==> src/rtl/axi_apb_pkg.sv <==
`default_nettype none
// +----------------------------------------------------------------------+
// | axi_apb_pkg: shared types and defaults for the AXI-APB bridge.       |
// | Revision: 1.0                                                        |
// +----------------------------------------------------------------------+
package axi_apb_pkg;

  localparam int c_data_width    = 32;
  localparam int c_pointer_width = 3;
  localparam int c_len_width     = 8;

  typedef enum logic [1:0] {
    IDLE   = 2'd0,
    ACCEPT = 2'd1,
    DRAIN  = 2'd2
  } wbuf_state_e;

  // Stored beat layout is {last, strb, data}.
  function automatic int wbeat_width(input int data_width);
    return data_width + data_width / 8 + 1;
  endfunction

  localparam int c_wbeat_width = wbeat_width(c_data_width);

endpackage
`default_nettype wire

==> src/rtl/axi_wdata_buffer_fifo.sv <==
`default_nettype none
// +----------------------------------------------------------------------+
// | wbeat_fifo: single-clock first-word-fall-through beat FIFO.          |
// | Revision: 1.0                                                        |
// +----------------------------------------------------------------------+
module wbeat_fifo #(
  parameter int WIDTH         = 37,
  parameter int POINTER_WIDTH = 3
) (
  input  logic             wclk,
  input  logic             rst_n,
  input  logic             push,
  input  logic [WIDTH-1:0] wr_data,
  input  logic             pop,
  output logic [WIDTH-1:0] rd_data,
  output logic             full,
  output logic             empty
);

  localparam int c_depth = 2 ** POINTER_WIDTH;

  logic [WIDTH-1:0]       r_mem [c_depth];
  logic [POINTER_WIDTH:0] r_wr_ptr;
  logic [POINTER_WIDTH:0] r_rd_ptr;
  logic                   w_push;
  logic                   w_pop;

  assign full  = (r_wr_ptr[POINTER_WIDTH] != r_rd_ptr[POINTER_WIDTH]) &&
                 (r_wr_ptr[POINTER_WIDTH-1:0] == r_rd_ptr[POINTER_WIDTH-1:0]);
  assign empty = (r_wr_ptr == r_rd_ptr);

  assign w_push = push & ~full;
  assign w_pop  = pop & ~empty;

  always_ff @(posedge wclk or negedge rst_n) begin
    if (!rst_n) begin
      r_wr_ptr <= '0;
      r_rd_ptr <= '0;
    end else begin
      if (w_push) r_wr_ptr <= r_wr_ptr + 1'b1;
      if (w_pop)  r_rd_ptr <= r_rd_ptr + 1'b1;
    end
  end

  // Storage carries no reset; validity is tracked solely by the pointers.
  always_ff @(posedge wclk) begin
    if (w_push) r_mem[r_wr_ptr[POINTER_WIDTH-1:0]] <= wr_data;
  end

  assign rd_data = r_mem[r_rd_ptr[POINTER_WIDTH-1:0]];

endmodule
`default_nettype wire

==> src/rtl/axi_wdata_buffer.sv <==
`default_nettype none
// +----------------------------------------------------------------------+
// | axi_wdata_buffer: AXI W-channel burst receiver feeding the APB side. |
// | Optional macro WLAST_CHECK_EN adds the sticky wlast_err check.       |
// | Revision: 1.0                                                        |
// +----------------------------------------------------------------------+
module axi_wdata_buffer
  import axi_apb_pkg::*;
#(
  parameter int DATA_WIDTH    = c_data_width,
  parameter int POINTER_WIDTH = c_pointer_width,
  parameter int LEN_WIDTH     = c_len_width
) (
  input  logic                    wclk,
  input  logic                    rst_n,
  input  logic                    burst_start,
  input  logic [LEN_WIDTH-1:0]    burst_len,
  input  logic                    wvalid,
  output logic                    wready,
  input  logic [DATA_WIDTH-1:0]   wdata,
  input  logic [DATA_WIDTH/8-1:0] wstrb,
  input  logic                    wlast,
  output logic                    beat_avail,
  input  logic                    beat_rd,
  output logic [DATA_WIDTH-1:0]   beat_data,
  output logic [DATA_WIDTH/8-1:0] beat_strb,
  output logic                    beat_last,
`ifdef WLAST_CHECK_EN
  output logic                    wlast_err,
`endif
  output logic                    burst_done
);

  localparam int c_beat_width = wbeat_width(DATA_WIDTH);

  wbuf_state_e            r_state;
  wbuf_state_e            w_state_nxt;
  logic [LEN_WIDTH-1:0]   r_cnt;
  logic [LEN_WIDTH-1:0]   r_len;
  logic                   r_burst_done;
  logic                   w_wready;
  logic                   w_push;
  logic                   w_last_beat;
  logic                   w_full;
  logic                   w_empty;
  logic [c_beat_width-1:0] w_rd_beat;

  assign w_last_beat = (r_cnt == r_len);
  assign w_push      = wvalid & w_wready;

  always_comb begin
    w_state_nxt = r_state;
    w_wready    = 1'b0;
    case (r_state)
      IDLE: begin
        if (burst_start) w_state_nxt = ACCEPT;
      end
      ACCEPT: begin
        w_wready = ~w_full;
        if (w_push && w_last_beat) w_state_nxt = DRAIN;
      end
      DRAIN: begin
        if (w_empty) w_state_nxt = IDLE;
      end
      default: w_state_nxt = IDLE;
    endcase
  end

  always_ff @(posedge wclk or negedge rst_n) begin
    if (!rst_n) begin
      r_state      <= IDLE;
      r_cnt        <= '0;
      r_len        <= '0;
      r_burst_done <= 1'b0;
    end else begin
      r_state      <= w_state_nxt;
      r_burst_done <= (r_state == DRAIN) && w_empty;
      if (r_state == IDLE && burst_start) begin
        r_len <= burst_len;
        r_cnt <= '0;
      end else if (w_push) begin
        r_cnt <= r_cnt + 1'b1;
      end
    end
  end

`ifdef WLAST_CHECK_EN
  logic r_wlast_err;

  always_ff @(posedge wclk or negedge rst_n) begin
    if (!rst_n) begin
      r_wlast_err <= 1'b0;
    end else if (r_state == IDLE && burst_start) begin
      r_wlast_err <= 1'b0;
    end else if (w_push && (wlast != w_last_beat)) begin
      r_wlast_err <= 1'b1;
    end
  end

  assign wlast_err = r_wlast_err;
`else
  logic w_unused_wlast;
  assign w_unused_wlast = wlast;
`endif

  wbeat_fifo #(
    .WIDTH         (c_beat_width),
    .POINTER_WIDTH (POINTER_WIDTH)
  ) u_fifo (
    .wclk    (wclk),
    .rst_n   (rst_n),
    .push    (w_push),
    .wr_data ({w_last_beat, wstrb, wdata}),
    .pop     (beat_rd),
    .rd_data (w_rd_beat),
    .full    (w_full),
    .empty   (w_empty)
  );

  assign wready     = w_wready;
  assign beat_avail = ~w_empty;
  assign beat_data  = w_rd_beat[DATA_WIDTH-1:0];
  assign beat_strb  = w_rd_beat[DATA_WIDTH+DATA_WIDTH/8-1:DATA_WIDTH];
  assign beat_last  = w_rd_beat[c_beat_width-1];
  assign burst_done = r_burst_done;

endmodule
`default_nettype wire

==> config.mk <==
export PLATFORM = ihp-sg13g2
export DESIGN_NAME = axi_wdata_buffer
export DESIGN_NICKNAME = d
export VERILOG_FILES = /design/src/rtl/axi_apb_pkg.sv /design/src/rtl/axi_wdata_buffer_fifo.sv /design/src/rtl/axi_wdata_buffer.sv
export SDC_FILE = /design/constraint.sdc
export NUM_CORES = 1
export LEC_CHECK = 0
export ABC_AREA = 1
export BUFFER_PORTS_ARGS = -buffer_cell sg13g2_buf_4
export CAP_MARGIN = 10
export CORE_ASPECT_RATIO = 1.25
export CORE_UTILIZATION = 45
export CTS_CLUSTER_DIAMETER = 200
export DETAILED_ROUTE_END_ITERATION = 10
export PLACE_DENSITY = 0.66
export SLEW_MARGIN = 20
export SYNTH_ARGS = -nofsm -noshare
export SYNTH_HDL_FRONTEND = slang
export SYNTH_SLANG_ARGS = --single-unit
==> constraint.sdc <==
create_clock -name wclk -period 2.3 [get_ports wclk]
set_input_delay 0.345 -clock wclk [delete_from_list [all_inputs] [get_ports wclk]]
set_output_delay 0.345 -clock wclk [all_outputs]
set_load 0.02 [all_outputs]
==> flow_summary.toml, run 1 <==
[worst_setup_path]
cp-endpoint = "beat_last"
r2r_slack_ps = 250
r2r-end = "u_fifo.r_mem[4][10]$_DFFE_PP_"
cp_cell_sequence = "buf_1 > buf_2 > buf_1 > mux2_1 > a221oi_1 > a21oi_1 > buf_4"
critPathMaxFanout = 8
critPathKind = "reg -> out"
crit_start = "u_fifo.r_rd_ptr[0]$_DFFE_PN0P_"
worstPathArrival_ps = 1770
slowest_delay_ps = 240
worstPathRequired_ps = 1960
r2r_start = "u_fifo.r_rd_ptr[2]$_DFFE_PN0P_"
path_common_cell = "buf_1"
critPathCaptureType = "primary output"
worstSetupStartpointType = "flop"
crit_slowest_cell = "dfrbpq_1"
r2r_cells = 9

[routing]
route.vias.total = 11700
drt_iter0_drc = 496
first_pass_iters = 4
routed_wl_microns = 52100
ant_nets = 0
drcViolationCount = 0
detail_route.wl_per_cell_microns = 25.2
via_per_inst = 5.66

[sta]
rsz0062_at_grt = "no"
hold_violations = 0
finalSetupViolations = 0
tightest_slew_ps = 402
fmax_mhz = 473
fin_crit_sh_pct = 92.0
layout_min_cycle_time_ps = 2120
skew_ps = 13.3
maxSlewViolCount = 0
drv_fanout = 0
setup_tns_ps = 0
max_slew_margin_pct = 84.0

[global_route]
grt_pass1_wl_microns = 81200
grt_max_degree = 9
grt_usage_pct = 8.56
grt_pass1_vias = 12100
overflow = 0
antenna_found_initial = 0

[clocking]
cts_made_buffers = 50
cts.sinks = 323
cts.hold.buffers_added = 0
cts_tree = "built"
root_buffer = "buf_8"
cts_max_level = 3
clk_pin_slew_ps = 30
clock_latency_ps = 330
cts.path.max_buffers = 3

[pwr]
cellPowerDensity_nw_per_um2 = 701
ir_drop_uv = 15200
p_leak_nw = 1890

[worst_hold_path]
hp-class = "in -> reg"

[yosys]
synth_compound_area_share_pct = 15.9
synthCells = 1556
yosysUniqueCellTypes = 28
synthXorXnorAreaFrac_pct = 1.06
netlist_area_sq_um = 27500
yosys.area_share.simple_pct = 15.7
synth.avg_cell_area_sq_um = 17.7
yosysSeqAreaShare_pct = 57.5
synth_comb_area_leader = "compound AO/OA/AOI/OAI gates"
ys_ff_latch = 323
muxShareOfSynthArea_pct = 2.11
ys_warn_count = 1

[place]
routabilityCongestion = 0.473
hpwl_microns = 39000
portBuffers = 88

[flow_run]
maxCapViolCount = 0

[layout]
finalNetCount = 2112
syn_to_final_growth_pct = 20.6
layout_common_cells = "358 x nand2_1, 323 x dfrbpq_1, 296 x tiehi"
post-route-util_pct = 55.2
drive_gt1_share_pct = 9.09
final_common_cell = "nand2_1"
fill_cells = 3250
diodes = 0

[floorplan]
die_w_microns = 256
core_sq_um = 60100
die_h_microns = 311
die_area_sq_um = 79800
num_tap_cells = 0
ioPinCount = 90
start_util_pct = 45.8
num_rows = 72

[run_status]
status = "complete, no violations"
## state kept, by name, indices dropped and copies added (netlist names)
register	cells
u_fifo.r_rd_ptr	4
r_len	8
r_cnt	8
u_fifo.r_mem	296
r_state	2
u_fifo.r_wr_ptr	4
burst_done	1
## metal layers
metal | share of wire [%] | GRT usage, % | wire [microns]
Metal2 | 53 | 20.8 | 27800
Metal5 | 0.012 | 0 | 6
Metal3 | 45 | 14.0 | 23200
Metal4 | 2.1 | 0 | 1090
## layout make-up
cell class	count	area [sq um]	share of cell area [%]
Sequential cell	323	15800	47.7
Multi-Input combinational cell	1031	9560	28.8
Timing Repair Buffer	286	2830	8.51
Clock buffer	58	2430	7.34
Tie cell	296	2150	6.47
Inverter	74	403	1.21
## kinds of logic (layout without fill, tap and decap cells)
family,after synthesis,in the layout
simple gates,548,548
compound gates,431,431
flops,323,323
buf+inv,201,418
mux,32,32
xor+xnor,20,20
other cells,1,296
## through the flow
| step | cell area (sq um) | cells | setup WS [ps] | hold WS [ps] | power [W] |
|---|---|---|---|---|---|
| floorplan | 29700 | 1851 | 963 | 236 | 0.0159 |
| global placement | 30700 | 2007 | 223 | 241 | 0.0181 |
| detailed placement | 30700 | 2008 | 202 | 239 | 0.0183 |
| CTS | 33200 | 2066 | 37.7 | 174 | 0.0234 |
| global route | 33200 | 2068 | 3.76 | 163 | 0.0245 |
| finish | 33200 | 2068 | 185 | 200 | 0.0233 |
## synth_stat cells, drive strengths merged
cell	count	area, sq um
and3	1	12.7
nor3	10	112
nor2	23	167
a22oi	28	304
nand3b	2	25.4
xor2	9	131
nor4	2	21.8
buf	127	1730
nand2b	60	544
nand4	1	10.9
nand3	82	744
and2	1	9.07
nor2b	8	72.6
dfrbpq	323	15800
nand2	358	2600
inv	74	403
mux2	32	581
a21o	17	216
o21ai	283	2570
a221oi	63	914
xnor2	11	160
a21oi	40	363
tiehi	1	7.26
## repair_timing
item	4_1_cts	5_1_grt
gates resized for setup	0	7
setup buffers	0	2
setup endpoints to repair	0	20
hold endpoints to repair	0	0
## worst max-delay path: cells and delay by family, from the launching register on
family | cells | cell delay, ps
buffers and inverters | 4 | 770
flip-flops | 1 | 240
AO/OA/AOI/OAI | 2 | 230
multiplexers | 1 | 210
## report_power, final
part | internal (W) | switching, W
Combinational | 0.00270 | 0.00380
Sequential | 0.0109 | 0.000805
Clock | 0.00336 | 0.00168
## worst min path at each step
stage | start | to | depth (start not counted)
floorplan | r_state[0]$_DFFE_PN0P_ | burst_done$_DFF_PN0_ | 1
global placement | r_state[0]$_DFFE_PN0P_ | burst_done$_DFF_PN0_ | 1
detailed placement | r_state[0]$_DFFE_PN0P_ | burst_done$_DFF_PN0_ | 1
CTS | burst_len[6] | r_len[6]$_DFFE_PN0P_ | 2
global route | burst_len[7] | r_len[7]$_DFFE_PN0P_ | 2
finish | wstrb[1] | u_fifo.r_mem[3][33]$_DFFE_PP_ | 3
No activity file was read; power rests on OpenSTA's default activity.
==> inputs of run 2 (changes only) <==
- CORE_UTILIZATION: 45 -> 35
- PLACE_DENSITY: 0.66 -> 0.56
- clock period: 2.3 -> 1.9 ns (I/O delays scaled with it)
==> run 2 against run 1 <==
  * Via count increased by 0.95%
  * Die area increased by 25%
  * Worst hold slack got worse by 8.9 ps
  * Clock power increased by 30%
  * Power increased by 25%
  * Sequential cell count unchanged
  * Register-to-register slack got worse by 50 ps
  * Core utilization decreased by 12 points
==> flow_summary.toml, run 2 (synthesis gave the netlist of run 1 again) <==
[floorplan]
start_util_pct = 35.5
ioPinCount = 90
die_w_microns = 286
core_sq_um = 77500
num_rows = 82
die_h_microns = 348
die_area_sq_um = 99600
num_tap_cells = 0

[layout]
layout_common_cells = "358 x nand2_1, 321 x dfrbpq_1, 296 x tiehi"
fill_cells = 4658
diodes = 0
syn_to_final_growth_pct = 23.2
final_common_cell = "nand2_1"
finalNetCount = 2136
drive_gt1_share_pct = 11.1
largest_reg_flops = 296

[clocking]
cts_max_level = 3
root_buffer = "buf_16"
cts.sinks = 323
clock_latency_ps = 270
cts.path.max_buffers = 3
cts_tree = "built"
clk_pin_slew_ps = 20
cts_made_buffers = 50

[worst_setup_path]
critPathMaxFanout = 8
r2r_cells = 11
worstSetupStartpointType = "flop"
r2r-end = "u_fifo.r_mem[0][21]$_DFFE_PP_"
critPathCaptureType = "primary output"
r2r_slack_ps = 200
worstPathRequired_ps = 1620
critPathKind = "reg -> out"
r2r_start = "u_fifo.r_rd_ptr[0]$_DFFE_PN0P_"
worstPathArrival_ps = 1490

[global_route]
overflow = 0
grt_usage_pct = 7.27
grt_max_degree = 9
antenna_found_initial = 0
grt_pass1_wl_microns = 85400
grt_pass1_vias = 12400

[worst_hold_path]
hold_end = "u_fifo.r_mem[3][19]$_DFFE_PP_"
min_path_cells = 3
hold_start = "wdata[19]"
hp-class = "in -> reg"

[pwr]
switching_share_pct = 26.9
pwr-share-seq_pct = 48.8
cellPowerDensity_nw_per_um2 = 858
p_leak_nw = 2930
power.total_w = 0.0291
internal-power_w = 0.0212
power.switching_w = 0.00784
p_comb_share_pct = 28.7
ir_drop_uv = 33500
p_clk_share_pct = 22.6

[routing]
drt_iter0_drc = 520
drcViolationCount = 0
detail_route.wl_per_cell_microns = 26.4
first_pass_iters = 4
route.vias.total = 11800
ant_nets = 0
routed_wl_microns = 55200
via_per_inst = 5.65

[sta]
finalWorstSetupSlack_ps = 120
fin_crit_sh_pct = 93.7
drv_fanout = 0
layout_min_cycle_time_ps = 1780
fmax_mhz = 562
maxSlewViolCount = 0
skew_ps = 5.39
hold_violations = 0
rsz0062_at_grt = "yes"
finalSetupViolations = 0
tightest_slew_ps = 314
max_slew_margin_pct = 87.5

[place]
portBuffers = 88
routabilityCongestion = 0.483
hpwl_microns = 41600
place_ws_ps = -9.43

[flow_run]
maxCapViolCount = 0

[run_status]
status = "complete, no violations"
[run 2: worst max-delay path, stage by stage, from the launching register on]
cell	delay [ps]
dfrbpq_2	210
buf_8	100
buf_1	100
buf_8	110
buf_2	110
o21ai_1	80
a21oi_1	100
a221oi_1	60
a22oi_1	180
buf_4	170
[run 2: area by class of cell]
class | instances | area, sq um | share of cell area [%]
sequential | 323 | 15800 | 46.7
multi-input combinational | 1031 | 9580 | 28.3
timing repair buffer | 310 | 3290 | 9.72
clock buffer | 58 | 2630 | 7.76
tie | 296 | 2150 | 6.34
inverter | 74 | 408 | 1.20
[run 2: power groups by stage]
stage | logic, W | clock network, W | registers [W]
floorplan | 0.00538 | 0 | 0.0139
global placement | 0.00808 | 0 | 0.0142
detailed placement | 0.00819 | 0 | 0.0143
CTS | 0.00832 | 0.00663 | 0.0142
global route | 0.00935 | 0.00689 | 0.0144
finish | 0.00834 | 0.00656 | 0.0142
[run 2: what timing repair did]
item                                    in CTS  in global routing
resized for setup                           18                 33
endpoints found under the setup margin      67                116
hold buffers                                 0                  0
setup buffers                                2                  3
pin swaps                                    1                  5
hold endpoints to repair                     0                  0
[run 2: how the worst max path moves through the flow]
stage	startpoint	end	slack [ps]	depth (start not counted)
after detailed placement	u_fifo.r_rd_ptr[0]$_DFFE_PN0P_	u_fifo.r_mem[6][19]$_DFFE_PP_	-9	9
after CTS	u_fifo.r_rd_ptr[1]$_DFFE_PN0P_	beat_data[28]	0.3	7
after global placement	u_fifo.r_rd_ptr[0]$_DFFE_PN0P_	u_fifo.r_mem[6][22]$_DFFE_PP_	20	9
after floorplan	u_fifo.r_rd_ptr[0]$_DFFE_PN0P_	beat_strb[0]	620	7
after global routing	u_fifo.r_rd_ptr[2]$_DFFE_PN0P_	beat_data[16]	-10	7
final	u_fifo.r_rd_ptr[0]$_DFFE_PN0P_	beat_data[9]	120	9
[run 2: metal layers]
metal | part of all wire [%] | global-route usage [%] | routed length, microns | vias up
Metal1 | - | - | - | 6339
Metal2 | 52 | 17.2 | 28900 | 5354
Metal3 | 46 | 12.3 | 25400 | 123
Metal4 | 1.8 | 0.00851 | 991 | 3
Metal5 | 0.014 | 0 | 8 | -
[run 2: metrics by stage]
step	util [%]	area (sq um)	std cells	setup TNS (ps)	hold WS, ps
global placement	40.0	31000	2029	0	242
detailed placement	40.0	31000	2029	-26.1	250
CTS	43.5	33700	2089	0	150
global route	43.7	33900	2092	-10.8	144
finish	43.7	33900	2092	0	192
floorplan	-	29700	1851	0	236
==> inputs of run 3 (changes only) <==
- MAX_ROUTING_LAYER: unset -> Metal4
- PLACE_DENSITY: 0.56 -> 0.54
- clock period: 1.9 -> 2.28 ns (I/O delays scaled with it)
==> run 3 against run 2 <==
  * Register-to-register slack gained 90 ps
  * Via count down 1.2%
  * Worst hold slack gained 54 ps
  * Sequential power is 17% lower
  * Sequential share of layout area rose by 0.62 points
  * Clock power shrank 17%
  * Power decreased by 18%
  * Sequential cell count unchanged
  * Critical path type unchanged
==> flow_summary.toml, run 3 (synthesis gave the netlist of run 1 again) <==
[sta]
tightest_slew_ps = 445
finalWorstSetupSlack_ps = 196
layout_min_cycle_time_ps = 2080
fin_crit_sh_pct = 91.4
rsz0062_at_grt = "no"
setup_tns_ps = 0
max_slew_margin_pct = 82.2
skew_ps = 7.39
drv_fanout = 0
maxSlewViolCount = 0
hold_violations = 0
finalSetupViolations = 0
fmax_mhz = 480

[routing]
routed_wl_microns = 54800
metal2Wirelength_microns = 29700
drcViolationCount = 0
first_pass_iters = 4
dr_wl_metal3_microns = 24500
ant_nets = 0
wl_metal4_microns = 722
via_per_inst = 5.63
detail_route.wl_per_cell_microns = 26.5
drt_iter0_drc = 436
route.vias.total = 11700

[layout]
diodes = 0
finalNetCount = 2117
drive_gt1_share_pct = 8.88
syn_to_final_growth_pct = 21.5
post-route-util_pct = 43.1
largest_reg_flops = 296
final_common_cell = "nand2_1"
final_cells = 2073
layout_common_cells = "358 x nand2_1, 323 x dfrbpq_1, 296 x tiehi"

[worst_setup_path]
worstPathArrival_ps = 1740
critPathKind = "reg -> out"
critPathMaxFanout = 8
cp_top_family = "buffers and inverters"
cp_cell_sequence = "buf_2 > buf_1 > buf_1 > buf_1 > a21o_1 > a221oi_1 > a21oi_1 > buf_4"
r2r_cells = 8
critPathCaptureType = "primary output"
crit_buf_inv = 5
r2r-end = "u_fifo.r_mem[6][27]$_DFFE_PP_"
r2r_slack_ps = 290
worstPathRequired_ps = 1940
r2r_start = "u_fifo.r_rd_ptr[2]$_DFFE_PN0P_"
crit_slowest_cell = "dfrbpq_1"
slowest_delay_ps = 250
path_common_cell = "buf_1"
worstSetupStartpointType = "flop"

[pwr]
ir_drop_uv = 20100
cellPowerDensity_nw_per_um2 = 713
p_leak_nw = 2940
power.total_w = 0.0239

[worst_hold_path]
min_path_cells = 3
hold_end = "u_fifo.r_mem[3][8]$_DFFE_PP_"
hp-class = "in -> reg"
hold_start = "wdata[8]"

[run_status]
status = "complete, no violations"

[clocking]
cts.path.max_buffers = 3
root_buffer = "buf_16"
clock_latency_ps = 280
clk_pin_slew_ps = 20
cts_tree = "built"
cts_max_level = 3
cts_made_buffers = 50
cts.sinks = 323

[global_route]
grt_pass1_vias = 12100
antenna_found_initial = 0
grt_usage_pct = 9.89
grt_max_degree = 9
grt_pass1_wl_microns = 84000
overflow = 0

[floorplan]
num_rows = 82
start_util_pct = 35.5
ioPinCount = 90
die_area_sq_um = 99600
num_tap_cells = 0
die_w_microns = 286
die_h_microns = 348
core_sq_um = 77500

[place]
routabilityCongestion = 0.582
dp_cells = 2012
portBuffers = 88
hpwl_microns = 41800
place_ws_ps = 189

[flow_run]
maxCapViolCount = 0
[run 3: cell count changes in the layout (fill, tap and decap cells not counted), moves of 4 or more]
cell	before	now
buf_4	106	97
buf_1	149	168
buf_8	12	1
a21oi_2	4	0
a21oi_1	36	40
buf_2	43	25
[run 3: worst max path at each step]
stage / startpoint / endpoint / slack (ps) / cells past startpoint
after CTS: u_fifo.r_rd_ptr[0]$_DFFE_PN0P_ / beat_data[17] / 30 / 9
final: u_fifo.r_rd_ptr[2]$_DFFE_PN0P_ / beat_data[16] / 200 / 8
after floorplan: u_fifo.r_rd_ptr[0]$_DFFE_PN0P_ / beat_strb[0] / 950 / 7
after global routing: u_fifo.r_rd_ptr[2]$_DFFE_PN0P_ / beat_data[16] / 10 / 8
after global placement: u_fifo.r_rd_ptr[2]$_DFFE_PN0P_ / u_fifo.r_mem[7][11]$_DFFE_PP_ / 240 / 8
after detailed placement: u_fifo.r_rd_ptr[2]$_DFFE_PN0P_ / u_fifo.r_mem[7][11]$_DFFE_PP_ / 190 / 8
[run 3: area by class of cell]
class,instances,area [sq um]
clock buffer,58,2630
fill,4734,44100
inverter,74,403
multi-input combinational,1031,9550
sequential,323,15800
tie,296,2150
timing repair buffer,291,2880
[run 3: tightest hold or removal path, stage by stage]
cell,delay (ps)
buf_4,60
nand3_1,40
nand2_1,40
[run 3: stage by stage]
| stage | hold slack (ps) | instance area (sq um) |
|---|---|---|
| global placement | 239 | 30800 |
| finish | 245 | 33400 |
| floorplan | 236 | 29700 |
| CTS | 193 | 33400 |
| detailed placement | 245 | 30800 |
| global route | 193 | 33400 |
[run 3: routing by layer]
metal	up-vias	GRT usage, %	part of all wire [%]
Metal1	6294	-	-
Metal2	5239	17.5	54
Metal3	143	11.7	45
Metal4	0	0	1.3
Metal5	-	-	0
[run 3: what timing repair did]
action / CTS / global route
gates resized for setup: 0 / 4
setup endpoints to repair: 0 / 9
setup buffers: 0 / 3
hold buffers: 0 / 0
[run 3: power by group]
part	switching [W]	total [W]	internal (W)
clock	0.00176	0.00546	0.00369
sequential	0.000802	0.0118	0.0110
combinational	0.00385	0.00658	0.00273
total	0.00641	0.0239	0.0174
